[src/rtl/pc_gen.sv]
// -----------------------------------------------------------------------------
// pc_gen -- fetch-stage next-PC generator with a circular return-address stack.
//
// Holds the fetch PC and selects the next one. Priority, highest first:
// reset, execute-stage redirect, stall, decode-stage jump/call/return,
// sequential advance.
//
// Ports:
//   clk, rst            clock; synchronous active-high reset
//   stall               hold PC and RAS; decode requests ignored
//   redirect_valid/_pc  execute-stage redirect; wins over stall and decode
//   dec_jump/_target    decode-stage jump; target is also the return fallback
//   dec_call/_link      push return address (qualified by dec_jump)
//   dec_ret             return to RAS top (qualified by dec_jump)
//   pc                  registered fetch PC
//   pc_plus             pc + INSN_BYTES, combinational, wraps
//   ras_top             current RAS top entry, 0 when empty
//   ras_count           number of valid RAS entries (saturates at RAS_DEPTH)
//   ras_empty/ras_full  RAS status flags
// -----------------------------------------------------------------------------
module pc_gen #(
    parameter int unsigned       WIDTH      = 32,
    parameter logic [WIDTH-1:0]  RESET_PC   = '0,
    parameter int unsigned       INSN_BYTES = 4,
    parameter int unsigned       RAS_DEPTH  = 4
) (
    input  logic                          clk,
    input  logic                          rst,
    input  logic                          stall,
    input  logic                          redirect_valid,
    input  logic [WIDTH-1:0]              redirect_pc,
    input  logic                          dec_jump,
    input  logic [WIDTH-1:0]              dec_target,
    input  logic                          dec_call,
    input  logic [WIDTH-1:0]              dec_link,
    input  logic                          dec_ret,
    output logic [WIDTH-1:0]              pc,
    output logic [WIDTH-1:0]              pc_plus,
    output logic [WIDTH-1:0]              ras_top,
    output logic [$clog2(RAS_DEPTH):0]    ras_count,
    output logic                          ras_empty,
    output logic                          ras_full
);

    localparam int unsigned PTR_W = $clog2(RAS_DEPTH);
    localparam int unsigned CNT_W = PTR_W + 1;

    if (RAS_DEPTH < 2 || (RAS_DEPTH & (RAS_DEPTH - 1)) != 0) begin : g_bad_depth
        $error("pc_gen: RAS_DEPTH must be a power of two and at least 2");
    end

    // Stack operation selected for this cycle.
    typedef enum logic [1:0] {
        RAS_HOLD,
        RAS_PUSH,
        RAS_POP,
        RAS_SWAP   // call through a return: pop then push == overwrite top
    } ras_op_e;

    logic [WIDTH-1:0] pc_q, pc_d;
    logic [WIDTH-1:0] ras_mem_q [RAS_DEPTH];
    logic [WIDTH-1:0] ras_mem_d [RAS_DEPTH];
    logic [PTR_W-1:0] ras_ptr_q, ras_ptr_d;
    logic [CNT_W-1:0] ras_count_q, ras_count_d;
    logic [PTR_W-1:0] ptr_inc, ptr_dec;
    ras_op_e          ras_op;

    // Outputs follow registered state.
    assign pc        = pc_q;
    assign pc_plus   = pc_q + WIDTH'(INSN_BYTES);
    assign ras_count = ras_count_q;
    assign ras_empty = (ras_count_q == '0);
    assign ras_full  = (ras_count_q == CNT_W'(RAS_DEPTH));
    assign ras_top   = ras_empty ? '0 : ras_mem_q[ras_ptr_q];

    // The pointer always addresses the top entry; the buffer is a power of
    // two, so natural wrap of the pointer gives the circular behaviour and a
    // push when full overwrites the oldest entry.
    assign ptr_inc = ras_ptr_q + PTR_W'(1);
    assign ptr_dec = ras_ptr_q - PTR_W'(1);

    // Next-PC selection and RAS operation decode.
    always_comb begin
        pc_d   = pc_plus;
        ras_op = RAS_HOLD;
        if (redirect_valid) begin
            pc_d = redirect_pc;
        end else if (stall) begin
            pc_d = pc_q;
        end else if (dec_jump) begin
            if (dec_ret && !ras_empty) begin
                pc_d   = ras_top;
                ras_op = dec_call ? RAS_SWAP : RAS_POP;
            end else begin
                // Plain jump, call, or return with nothing predicted.
                pc_d = dec_target;
                if (dec_call) begin
                    ras_op = RAS_PUSH;
                end
            end
        end
    end

    // RAS next state.
    always_comb begin
        ras_mem_d   = ras_mem_q;
        ras_ptr_d   = ras_ptr_q;
        ras_count_d = ras_count_q;
        unique case (ras_op)
            RAS_PUSH: begin
                ras_ptr_d          = ptr_inc;
                ras_mem_d[ptr_inc] = dec_link;
                if (!ras_full) begin
                    ras_count_d = ras_count_q + CNT_W'(1);
                end
            end
            RAS_POP: begin
                ras_ptr_d   = ptr_dec;
                ras_count_d = ras_count_q - CNT_W'(1);
            end
            RAS_SWAP: begin
                ras_mem_d[ras_ptr_q] = dec_link;
            end
            default: begin
            end
        endcase
    end

    always_ff @(posedge clk) begin
        if (rst) begin
            pc_q        <= RESET_PC;
            ras_ptr_q   <= '0;
            ras_count_q <= '0;
            ras_mem_q   <= '{default: '0};
        end else begin
            pc_q        <= pc_d;
            ras_ptr_q   <= ras_ptr_d;
            ras_count_q <= ras_count_d;
            ras_mem_q   <= ras_mem_d;
        end
    end

endmodule

[config.mk]
export PLATFORM = ihp-sg13g2
export DESIGN_NAME = pc_gen
export DESIGN_NICKNAME = d
export VERILOG_FILES = /design/src/rtl/pc_gen.sv
export SDC_FILE = /design/constraint.sdc
export NUM_CORES = 1
export LEC_CHECK = 0
export BUFFER_PORTS_ARGS = -buffer_cell sg13g2_buf_2
export CAP_MARGIN = 10
export CORE_ASPECT_RATIO = 2
export CORE_UTILIZATION = 51
export CTS_CLUSTER_SIZE = 4
export DETAILED_ROUTE_END_ITERATION = 10
export PLACE_DENSITY = 0.78
export RECOVER_POWER = 100
export SLEW_MARGIN = 20
export SYNTH_ARGS = -nofsm -noshare
export SYNTH_HDL_FRONTEND = slang
export SYNTH_SLANG_ARGS = --single-unit
[constraint.sdc]
create_clock -name clk -period 1.7 [get_ports clk]
set_clock_uncertainty 0.15 [all_clocks]
set_input_delay 0.085 -clock clk [delete_from_list [all_inputs] [get_ports clk]]
set_output_delay 0.085 -clock clk [all_outputs]
set_load 0.02 [all_outputs]
# Word-level counts from Yosys, hierarchy flattened

Index checks and enable logic that the tools add are counted.

Register bits after elaboration: 165
Input port bits: 103
Output and inout bits: 101
Logic and storage cells: 56

$add $sub $neg: 5
Order comparisons: 4
Eq/ne operators: 6
Mux-type cells: 24
Bitwise operators: 2
Reductions and logical operators: 8

Operators by type and width:

| operator                | count |
|---|---|
| $mux W32                | 9 |
| $bwmux W128             | 2 |
| $pmux W128 S2           | 1 |
| $demux W32 S2           | 2 |
| $bmux W32 S2            | 1 |
| $add A32 B3 Y32 const B | 1 |
| $mux W2                 | 4 |
| $ge A3 B3 Y1 const B    | 2 |
| $lt A3 B1 Y1 const B    | 2 |
| $not A2 Y3              | 2 |
| $pmux W3 S2             | 1 |
| $eq A2 B2 Y1 const B    | 2 |
| $pmux W2 S2             | 1 |
| $reduce_bool A2 Y1      | 2 |
| $add A3 B1 Y3 const B   | 1 |
| $eq A3 B3 Y1 const B    | 1 |
| $logic_and A1 B1 Y1     | 3 |
| $logic_not A3 Y1        | 1 |
| $mux W3                 | 1 |
| $sub A3 B1 Y3 const B   | 1 |
| $add A2 B1 Y2 const B   | 1 |
| $eq A2 B1 Y1 const B    | 1 |
| $mux W1                 | 2 |
| $ne A2 B1 Y1 const B    | 1 |
| 4 further kinds         | 4 |

# Longest topological paths before layout

Gate-level depths: netlist (run 1).

Word-level depth: 10
Mapped depth: 11

# Worst setup path after synthesis (run 1)

No wires, ideal clock.

Kind: reg2reg
Start: register pc_q[11] (netlist: pc[11])
End: register pc_q[31] (netlist: pc[31])
Setup time: 0.138 ns
Data arrival time: 1.442 ns
Required time: 1.412 ns
Slack: -0.030 ns
Cell stages (with the launch flop): 11
Path buffers: 4
Clock period less this slack: 1.730 ns
Cell sequence: dfrbpq_1 buf_16 and4_1 buf_8 and4_1 buf_8 nand4_1 buf_4 or3_1 a21o_1 a221oi_1

Longest elaborated chain between the ends: 4

Ends and longest elaborated chain:

| what                   | line | source |
|---|---|---|
| start, declared        | 60   | `logic [WIDTH-1:0] pc_q, pc_d;` |
| start signal, assigned | 136  | `pc_q <= pc_d;` |
| $add A32 B3 Y32        | 70   | `assign pc_plus = pc_q + WIDTH'(INSN_BYTES);` |
| $mux W32               | 90   | `end else if (dec_jump) begin` |
| $mux W32               | 88   | `end else if (stall) begin` |
| $mux W32               | 86   | `if (redirect_valid) begin` |

Every way passes these cells. The select of a mux whose other input is x is not followed.
A chain may end at the register's enable or synchronous reset.

# Worst setup path after layout (run 1)

Start: register pc_q[22] (netlist: pc[22])
End: output pc_plus[30]

Longest elaborated chain between the ends: 1

Ends and longest elaborated chain:

| what            | line | source |
|---|---|---|
| $add A32 B3 Y32 | 70   |  |
| end, declared   | 38   | `output logic [WIDTH-1:0] pc_plus,` |

Every way passes these cells.

==> results of run 1 <==
-- state kept, by name, indices dropped and copies added, names as in the netlist --
register	cells
ras_ptr_q	2
ras_mem_q	128
ras_count	3
pc	32
-- what timing repair did --
| item | CTS | global route |
|---|---|---|
| setup buffers | 46 | 43 |
| endpoints found under the setup margin | 31 | 115 |
| hold buffers | 102 | 0 |
| pin swaps | 25 | 23 |
| gates resized for setup | 41 | 65 |
| endpoints found under the hold margin | 164 | 0 |
-- metrics by stage --
| step | std cells | utilization (%) |
|---|---|---|
| 2_1_floorplan | 1254 | - |
| 3_3_place_gp | 1506 | 61.10 |
| 3_5_place_dp | 1506 | 61.10 |
| 4_1_cts | 1709 | 71.95 |
| 5_1_grt | 1737 | 73.55 |
| 6_report | 1737 | 73.55 |
-- cells in the mapped netlist (18+ instances only) --
cell type,instances,area share (%)
dfrbpq_1,165,46
and2_1,47,2.4
mux2_1,27,2.8
nand2_1,258,11
xnor2_1,18,1.5
nand3_1,19,0.97
a221oi_1,26,2.1
buf_2,26,1.3
mux4_1,32,6.9
inv_1,52,1.6
o21ai_1,60,3.1
a21oi_1,128,6.5
nor2_1,30,1.2
buf_1,51,2.1
-- worst max-delay path, cell delays in order (launching register included) --
cell	delay, ps
dfrbpq_1	240
nand3_1	210
nor3_2	210
nand4_1	260
buf_2	150
o21ai_1	150
nand2_1	130
buf_2	130
-- how the worst max path moves through the flow --
stage	end	slack, ps
after global routing	pc_plus[30]	-440
after floorplan	pc[31]	20
after CTS	pc_plus[31]	-170
final	pc_plus[30]	-390
after detailed placement	pc[31]	5
after global placement	pc[31]	60
-- final cells by class --
class | count | area (µm²)
Sequential cell | 165 | 8107
Clock inverter | 5 | 27.22
Tie cell | 165 | 1198
Timing Repair Buffer | 533 | 5761
Multi-Input combinational cell | 765 | 8323
Clock buffer | 51 | 1519
Inverter | 53 | 295.7
Fill cell | 1380 | 9074
-- per-layer routing --
layer   part of all wire (%)  wire, µm  GRT usage (%)  vias to the layer above
Metal2                    49     26640          36.14                     5217
Metal1                     -         -              -                     5004
Metal4                    13      7371          1.912                       29
Metal3                    37     20400          17.07                      909
Metal5                  0.37       200              0                        -
-- logic make-up after synthesis --
| logic type | Yosys count |
|---|---|
| AOI/OAI and AO/OA | 230 |
| xor gates and xnor gates | 32 |
| buffers and inverters | 159 |
| DFF | 165 |
| muxes | 61 |
| other | 1 |
| and+or+nand+nor | 442 |
-- power breakdown --
group / internal (mW) / switching, mW
registers: 5.35 / 0.0435
logic: 0.431 / 0.537
clock network: 2.81 / 1.34
-- cell usage in the layout (no fill, tap or decap), types with 11 or more instances in the layout --
cell	count
buf_8	59
inv_1	56
and2_1	44
mux2_1	27
buf_1	156
nor2_1	29
nand2_1	254
a21oi_1	126
nand3_1	19
mux4_1	32
dfrbpq_2	13
nand3b_1	11
a221oi_1	26
tiehi	165
buf_16	16
buf_4	16
dfrbpq_1	152
xor2_1	14
xnor2_1	18
buf_2	235
dlygate4sd3_1	102
o21ai_1	60
==> results.cfg, run 1 <==
[critical_path]
path_max_fanout = 5
crit_path_end_kind = output port
crit_required_ps = 1460
crit_arrival_ps = 1850
critPathKind = register to output port
rrSetupSlack_ps = -310
cp-start-kind = register
cp-startpoint = pc[22]
r2r_end = pc[25]
r2r-start = pc[13]
reg2regPathDepth = 12

[timing]
finalCritPeriodShare_pct = 122.7
hold_viol_final = 0
setup_tns_ps = -5028
slew_headroom_pct = 79.99
fanout_violations = 1
setup_ws_ps = -386.3
finalSetupViolations = 31
maxSlewViolCount = 0
rsz0062_at_grt = yes
tightest_slew_ps = 501.6
hold_slack_ps = 58.74
fmax_mhz = 479.3
post-route-min-period_ps = 2086

[min_path]
hold_path_class = input pin to register
holdCritStartpoint = dec_target[12]
hold_path_depth = 5
hold_end = pc[12]

[finish]
drive_gt1_share_pct = 21.88
diodes = 0
layout.nets = 1835
stdcell_area_mm2 = 0.02523
area_growth_pct = 42.05

[logic_synthesis]
synthCells = 1090
synth-simple-area-share_pct = 20.67
synth_comb_area_leader = simple AND/OR/NAND/NOR gates
ys_seq_area_share_pct = 45.51
syn_area_per_cell_um2 = 16.29
yosysWarningCount = 1
ys_ff_latch = 165
synth_ff_type = dfrbpq_1
synth_compound_area_share_pct = 12.82
synth_xor_area_share_pct = 2.615
ys_types = 41
synth_area_mm2 = 0.01776
synth.area.mux_share_pct = 9.848

[clock_network]
cts_buffers = 49
insertion_delay_ps = 370
cts_buffer_depth = 3
cts_root_buffer = buf_8
clock-sinks = 165
path_clk_slew_ps = 30
h-tree-depth = 5
cts_tree = done

[job]
drv_cap = 0

[pwr]
ir_drop_uv = 23960
power.density_mw_per_mm2 = 416.9
leakagePower_nw = 792.0
power_mw = 10.52

[drt]
drc_errors = 0
dr.pass1.iters = 5
route.vias.total = 11160
drtAntennaViolNets = 0
drtIter0Drc = 1061
wl_per_cell_um = 31.44
via_per_inst = 6.424
wl_mm = 54.61

[global_routing]
antenna_found_initial = 0
first_global_vias = 9931
grt_start_max_net_pins = 17
grt_pass1_wl_mm = 73.76
globalRouteOverflowTotal = 0
grtUsageTotal_pct = 13.13

[floorplan]
taps = 0
top_level_ports = 204
core_area_mm2 = 0.03430
die_w_um = 167.0
die_h_um = 298.9
die_area_mm2 = 0.04991
initial_utilization_pct = 51.78
fp-row-count = 69

[place]
place_area_mm2 = 0.02096
port_buffers = 203
dpl.hpwl_mm = 35.23
dp_slack_ps = 5.293
gp_congestion = 0.5701

[run_status]
violations = fanout limit, setup timing
outcome = complete, but fails checks
No activity file was read; power rests on OpenSTA's default activity.
==> inputs of run 2 (changes only) <==
--- a/config.mk
+++ b/config.mk
@@ -8,10 +8,10 @@
 export BUFFER_PORTS_ARGS = -buffer_cell sg13g2_buf_2
 export CAP_MARGIN = 10
 export CORE_ASPECT_RATIO = 2
-export CORE_UTILIZATION = 51
+export CORE_UTILIZATION = 61
 export CTS_CLUSTER_SIZE = 4
 export DETAILED_ROUTE_END_ITERATION = 10
-export PLACE_DENSITY = 0.78
+export PLACE_DENSITY = 0.88
 export RECOVER_POWER = 100
 export SLEW_MARGIN = 20
 export SYNTH_ARGS = -nofsm -noshare
==> constraint.sdc (replaced) <==
create_clock -name clk -period 2.4 [get_ports clk]
set_clock_uncertainty 0.15 [all_clocks]
set_input_delay 0.12 -clock clk [delete_from_list [all_inputs] [get_ports clk]]
set_output_delay 0.12 -clock clk [all_outputs]
set_load 0.02 [all_outputs]
==> results.cfg, run 2 (synthesized netlist as in run 1, its figures left out) <==
[run_status]
outcome = complete, but fails checks
violations = fanout limit

[finish]
diodes = 0
largest_register_ff_count = 128
stdcell_area_mm2 = 0.02327
regMostFlops = ras_mem_q
area_growth_pct = 30.99
drive_gt1_share_pct = 11.67
stdcell_count = 1602
layout.nets = 1702
fin_util_pct = 81.42
nFillCells = 951
most-common-layout-cells = 257 x nand2_1, 183 x buf_1, 165 x tiehi
layout_commonest_cell = nand2_1

[floorplan]
top_level_ports = 204
taps = 0
die_h_um = 276.3
die_area_mm2 = 0.04301
fp-row-count = 63
initial_utilization_pct = 62.15
die_w_um = 155.7
core_area_mm2 = 0.02858

[timing]
slew_headroom_pct = 78.39
tightest_slew_ps = 541.9
finalCritPeriodShare_pct = 99.85
post-route-min-period_ps = 2396
maxSlewViolCount = 0
finalSetupViolations = 0
hold_viol_final = 0
fmax_mhz = 417.3
fanout_violations = 1
setup_tns_ps = 0
hold_slack_ps = 61.56
setup_ws_ps = 3.546

[drt]
via_per_inst = 7.069
route.vias.total = 11330
drtIter0Drc = 1149
dr.pass1.iters = 5
wl_per_cell_um = 35.56
drc_errors = 0
drtAntennaViolNets = 0
wl_mm = 56.97

[critical_path]
critPathKind = register to register
cp-startpoint = pc[16]
crit_required_ps = 2510
cpMaxStageDelayCell = nand4_1
cp-endpoint = pc[31]
reg2regPathDepth = 8
crit_path_cell_trace = nand4_1, nor3_2, nand4_1, buf_4, or3_1, a21o_1, a221oi_1, dlygate4sd3_1
crit_path_end_kind = register
crit_arrival_ps = 2500
cpPeakStageDelay_ps = 410
r2r_end = pc[31]
crit_top_cell = nand4_1
path_max_fanout = 8
r2r-start = pc[16]
rrSetupSlack_ps = 4
cp-start-kind = register

[clock_network]
clock-sinks = 165
h-tree-depth = 5
path_clk_slew_ps = 30
cts_tree = done
cts_buffers = 49
insertion_delay_ps = 380
cts_buffer_depth = 3
cts_root_buffer = buf_8

[pwr]
power.density_mw_per_mm2 = 320.0
power_mw = 7.444
ir_drop_uv = 7153
leakagePower_nw = 537.7

[global_routing]
grt_start_max_net_pins = 17
first_global_vias = 10680
globalRouteOverflowTotal = 0
antenna_found_initial = 0
grtUsageTotal_pct = 17.56
grt_pass1_wl_mm = 83.99

[place]
place_area_mm2 = 0.02033
dp_cells = 1452
dpl.hpwl_mm = 34.10
dp_slack_ps = 506.5
gp_congestion = 0.4839
port_buffers = 203

[min_path]
hold_path_class = input pin to register

[job]
drv_cap = 0
[run 2: worst max-delay path, delay by kind of cell, from the launching register on]
family                 cells  cell delay, ps
AOI/OAI and AO/OA          2             260
buffers and inverters      2             540
DFF                        1             300
and+or+nand+nor            4            1030
[run 2: how the worst min path moves through the flow]
stage / start / to / slack [ps] / cells past startpoint
after floorplan: dec_link[0] / ras_mem_q[0] / 80 / 2
after global placement: ras_mem_q[46] / ras_mem_q[46] / 120 / 2
after detailed placement: ras_mem_q[59] / ras_mem_q[59] / 130 / 2
after CTS: dec_target[10] / pc[10] / 0.6 / 4
after global routing: dec_target[10] / pc[10] / 40 / 4
final: dec_target[10] / pc[10] / 60 / 4
[run 2: routing by layer]
| metal | vias to the layer above | wire length, µm | track usage (%) |
|---|---|---|---|
| Metal5 | - | 75 | 0 |
| Metal4 | 17 | 9825 | 4.978 |
| Metal3 | 1180 | 21370 | 22.29 |
| Metal2 | 5384 | 25690 | 45.87 |
| Metal1 | 4744 | - | - |
[run 2: layout make-up]
type / instances / area (µm²) / share of cell area, %
inverters: 53 / 293.9 / 1.263
clock buffers: 49 / 1504 / 6.465
clock inverters: 5 / 27.22 / 0.1170
tie cells: 165 / 1198 / 5.147
repair buffers: 400 / 3988 / 17.14
flip-flops and latches: 165 / 8085 / 34.75
multi-input cells: 765 / 8170 / 35.12
[run 2: what timing repair did]
action | in CTS | in global routing
hold buffers | 93 | 0
setup endpoints to repair | 0 | 11
endpoints found under the hold margin | 160 | 0
resized for setup | 0 | 7
setup buffers | 0 | 3
[run 2: power breakdown]
part	total (mW)	switching [mW]	internal, mW
logic	0.618	0.348	0.270
registers	3.84	0.0528	3.79
clock network	2.99	1.00	1.98
total	7.44	1.40	6.04
==> inputs of run 3 (changes only) <==
--- a/config.mk
+++ b/config.mk
@@ -9,10 +9,10 @@
 export CAP_MARGIN = 10
 export CORE_ASPECT_RATIO = 2
 export CORE_UTILIZATION = 61
-export CTS_CLUSTER_SIZE = 4
 export DETAILED_ROUTE_END_ITERATION = 10
 export PLACE_DENSITY = 0.88
 export RECOVER_POWER = 100
+export REMOVE_ABC_BUFFERS = 1
 export SLEW_MARGIN = 20
 export SYNTH_ARGS = -nofsm -noshare
 export SYNTH_HDL_FRONTEND = slang
==> results.cfg, run 3 (synthesized netlist as in run 1, its figures left out) <==
[drt]
drt-metal2-wl_mm = 24.53
metal4WireLength_mm = 5.973
drc_errors = 0
dr_wl_metal3_mm = 18.80
route.vias.total = 10400
dr.pass1.iters = 5
drtIter0Drc = 961
top_layer = Metal5
wl_per_cell_um = 30.56
drtAntennaViolNets = 0
via_per_inst = 6.444
wl_mm = 49.33

[critical_path]
crit_path_cell_trace = and4_1, and4_1, nand4_1, nor3_1, a221oi_1, dlygate4sd3_1, o21ai_1
cpMaxStageDelayCell = dlygate4sd3_1
critPathKind = register to register
crit_path_end_kind = register
cp-start-kind = register
crit_buf_inv = 1
crit_top_cell = and4_1
path_max_fanout = 8
crit_arrival_ps = 2360
cpPeakStageDelay_ps = 420
path_delay_family = simple AND/OR/NAND/NOR gates
crit_required_ps = 2470

[place]
place_area_mm2 = 0.02043
dpl.hpwl_mm = 36.10
dp_cells = 1466
dp_slack_ps = 366.4
gp_congestion = 0.5232
port_buffers = 203

[timing]
hold_viol_final = 0
fanout_violations = 1
maxSlewViolCount = 0
tightest_slew_ps = 475.2
setup_tns_ps = 0
finalSetupViolations = 0
post-route-min-period_ps = 2286
fmax_mhz = 437.4
finalCritPeriodShare_pct = 95.26
slew_headroom_pct = 81.05
hold_slack_ps = 30.31
rsz0062_at_grt = no
setup_ws_ps = 113.8

[pwr]
clock_power_share_pct = 39.9
power_mw = 7.362
p_switching_mw = 1.324
power.density_mw_per_mm2 = 315.9
seqPwrFrac_pct = 52.1
p_sw_share_pct = 17.98
ir_drop_uv = 7580
p_int_mw = 6.038
leakagePower_nw = 510.7
combPwrFrac_pct = 8.0

[run_status]
violations = fanout limit
outcome = complete, but fails checks

[job]
drv_cap = 0

[finish]
stdcell_area_mm2 = 0.02331
most-common-layout-cells = 258 x nand2_1, 212 x buf_1, 165 x dfrbpq_1, 165 x tiehi, 129 x a21oi_1
fin_util_pct = 81.56
diodes = 0
drive_gt1_share_pct = 10.29
largest_register_ff_count = 128
stdcell_count = 1614
layout_commonest_cell = nand2_1
layout.nets = 1714
regMostFlops = ras_mem_q
area_growth_pct = 31.22

[clock_network]
cts_buffer_depth = 3
cts_root_buffer = buf_8
cts_tree = done
post_cts.repair.setup_buffers = 0
clock-sinks = 165
insertion_delay_ps = 370
cts_buffers = 49
h-tree-depth = 5
path_clk_slew_ps = 30

[floorplan]
die_h_um = 276.3
core_area_mm2 = 0.02858
fp-row-count = 63
top_level_ports = 204
taps = 0
die_area_mm2 = 0.04301
die_w_um = 155.7
initial_utilization_pct = 62.15

[global_routing]
grtUsageTotal_pct = 15.38
grt_start_max_net_pins = 17
first_global_vias = 10080
grt_pass1_wl_mm = 74.73
antenna_found_initial = 0
globalRouteOverflowTotal = 0

[min_path]
hold_path_class = input pin to register
run 3: timing repair:
action,CTS,global route
hold endpoints to repair,165,0
gates resized for setup,0,3
setup endpoints to repair,0,3
hold buffers,94,0
run 3: area by class of cell:
type                    count  area, µm²
repair buffers            412       4035
tie cells                 165       1198
clock inverters             5      27.22
flip-flops and latches    165       8083
multi-input cells         765       8165
fillers                  1066       5271
inverters                  53      293.9
clock buffers              49       1504
run 3: path summary, 6_finish.rpt:
path	to	depth (start not counted)	from	slack, ps
min	pc[22]	4	dec_target[22]	30
max	pc[25]	7	pc[2]	110
max reg2reg	pc[25]	7	pc[2]	110
min reg2reg	ras_mem_q[62]	2	ras_mem_q[62]	140
run 3: power by group through the flow:
| stage | registers (mW) | clock network (mW) | logic, mW |
|---|---|---|---|
| 2_1_floorplan | 3.88 | 0 | 0.212 |
| 3_3_place_gp | 3.86 | 0 | 0.468 |
| 3_5_place_dp | 3.87 | 0 | 0.476 |
| 4_1_cts | 3.83 | 2.92 | 0.584 |
| 5_1_grt | 3.84 | 3.04 | 0.636 |
| 6_report | 3.84 | 2.93 | 0.591 |
run 3: worst min-delay path: stages:
cell	delay, ps
buf_2	60
mux2_1	90
a22oi_1	90
a221oi_1	120
run 3: routing by layer:
metal	up-vias	track usage, %
Metal1	4764	-
Metal2	4864	41.18
Metal3	770	20.01
Metal4	2	2.773
Metal5	-	0
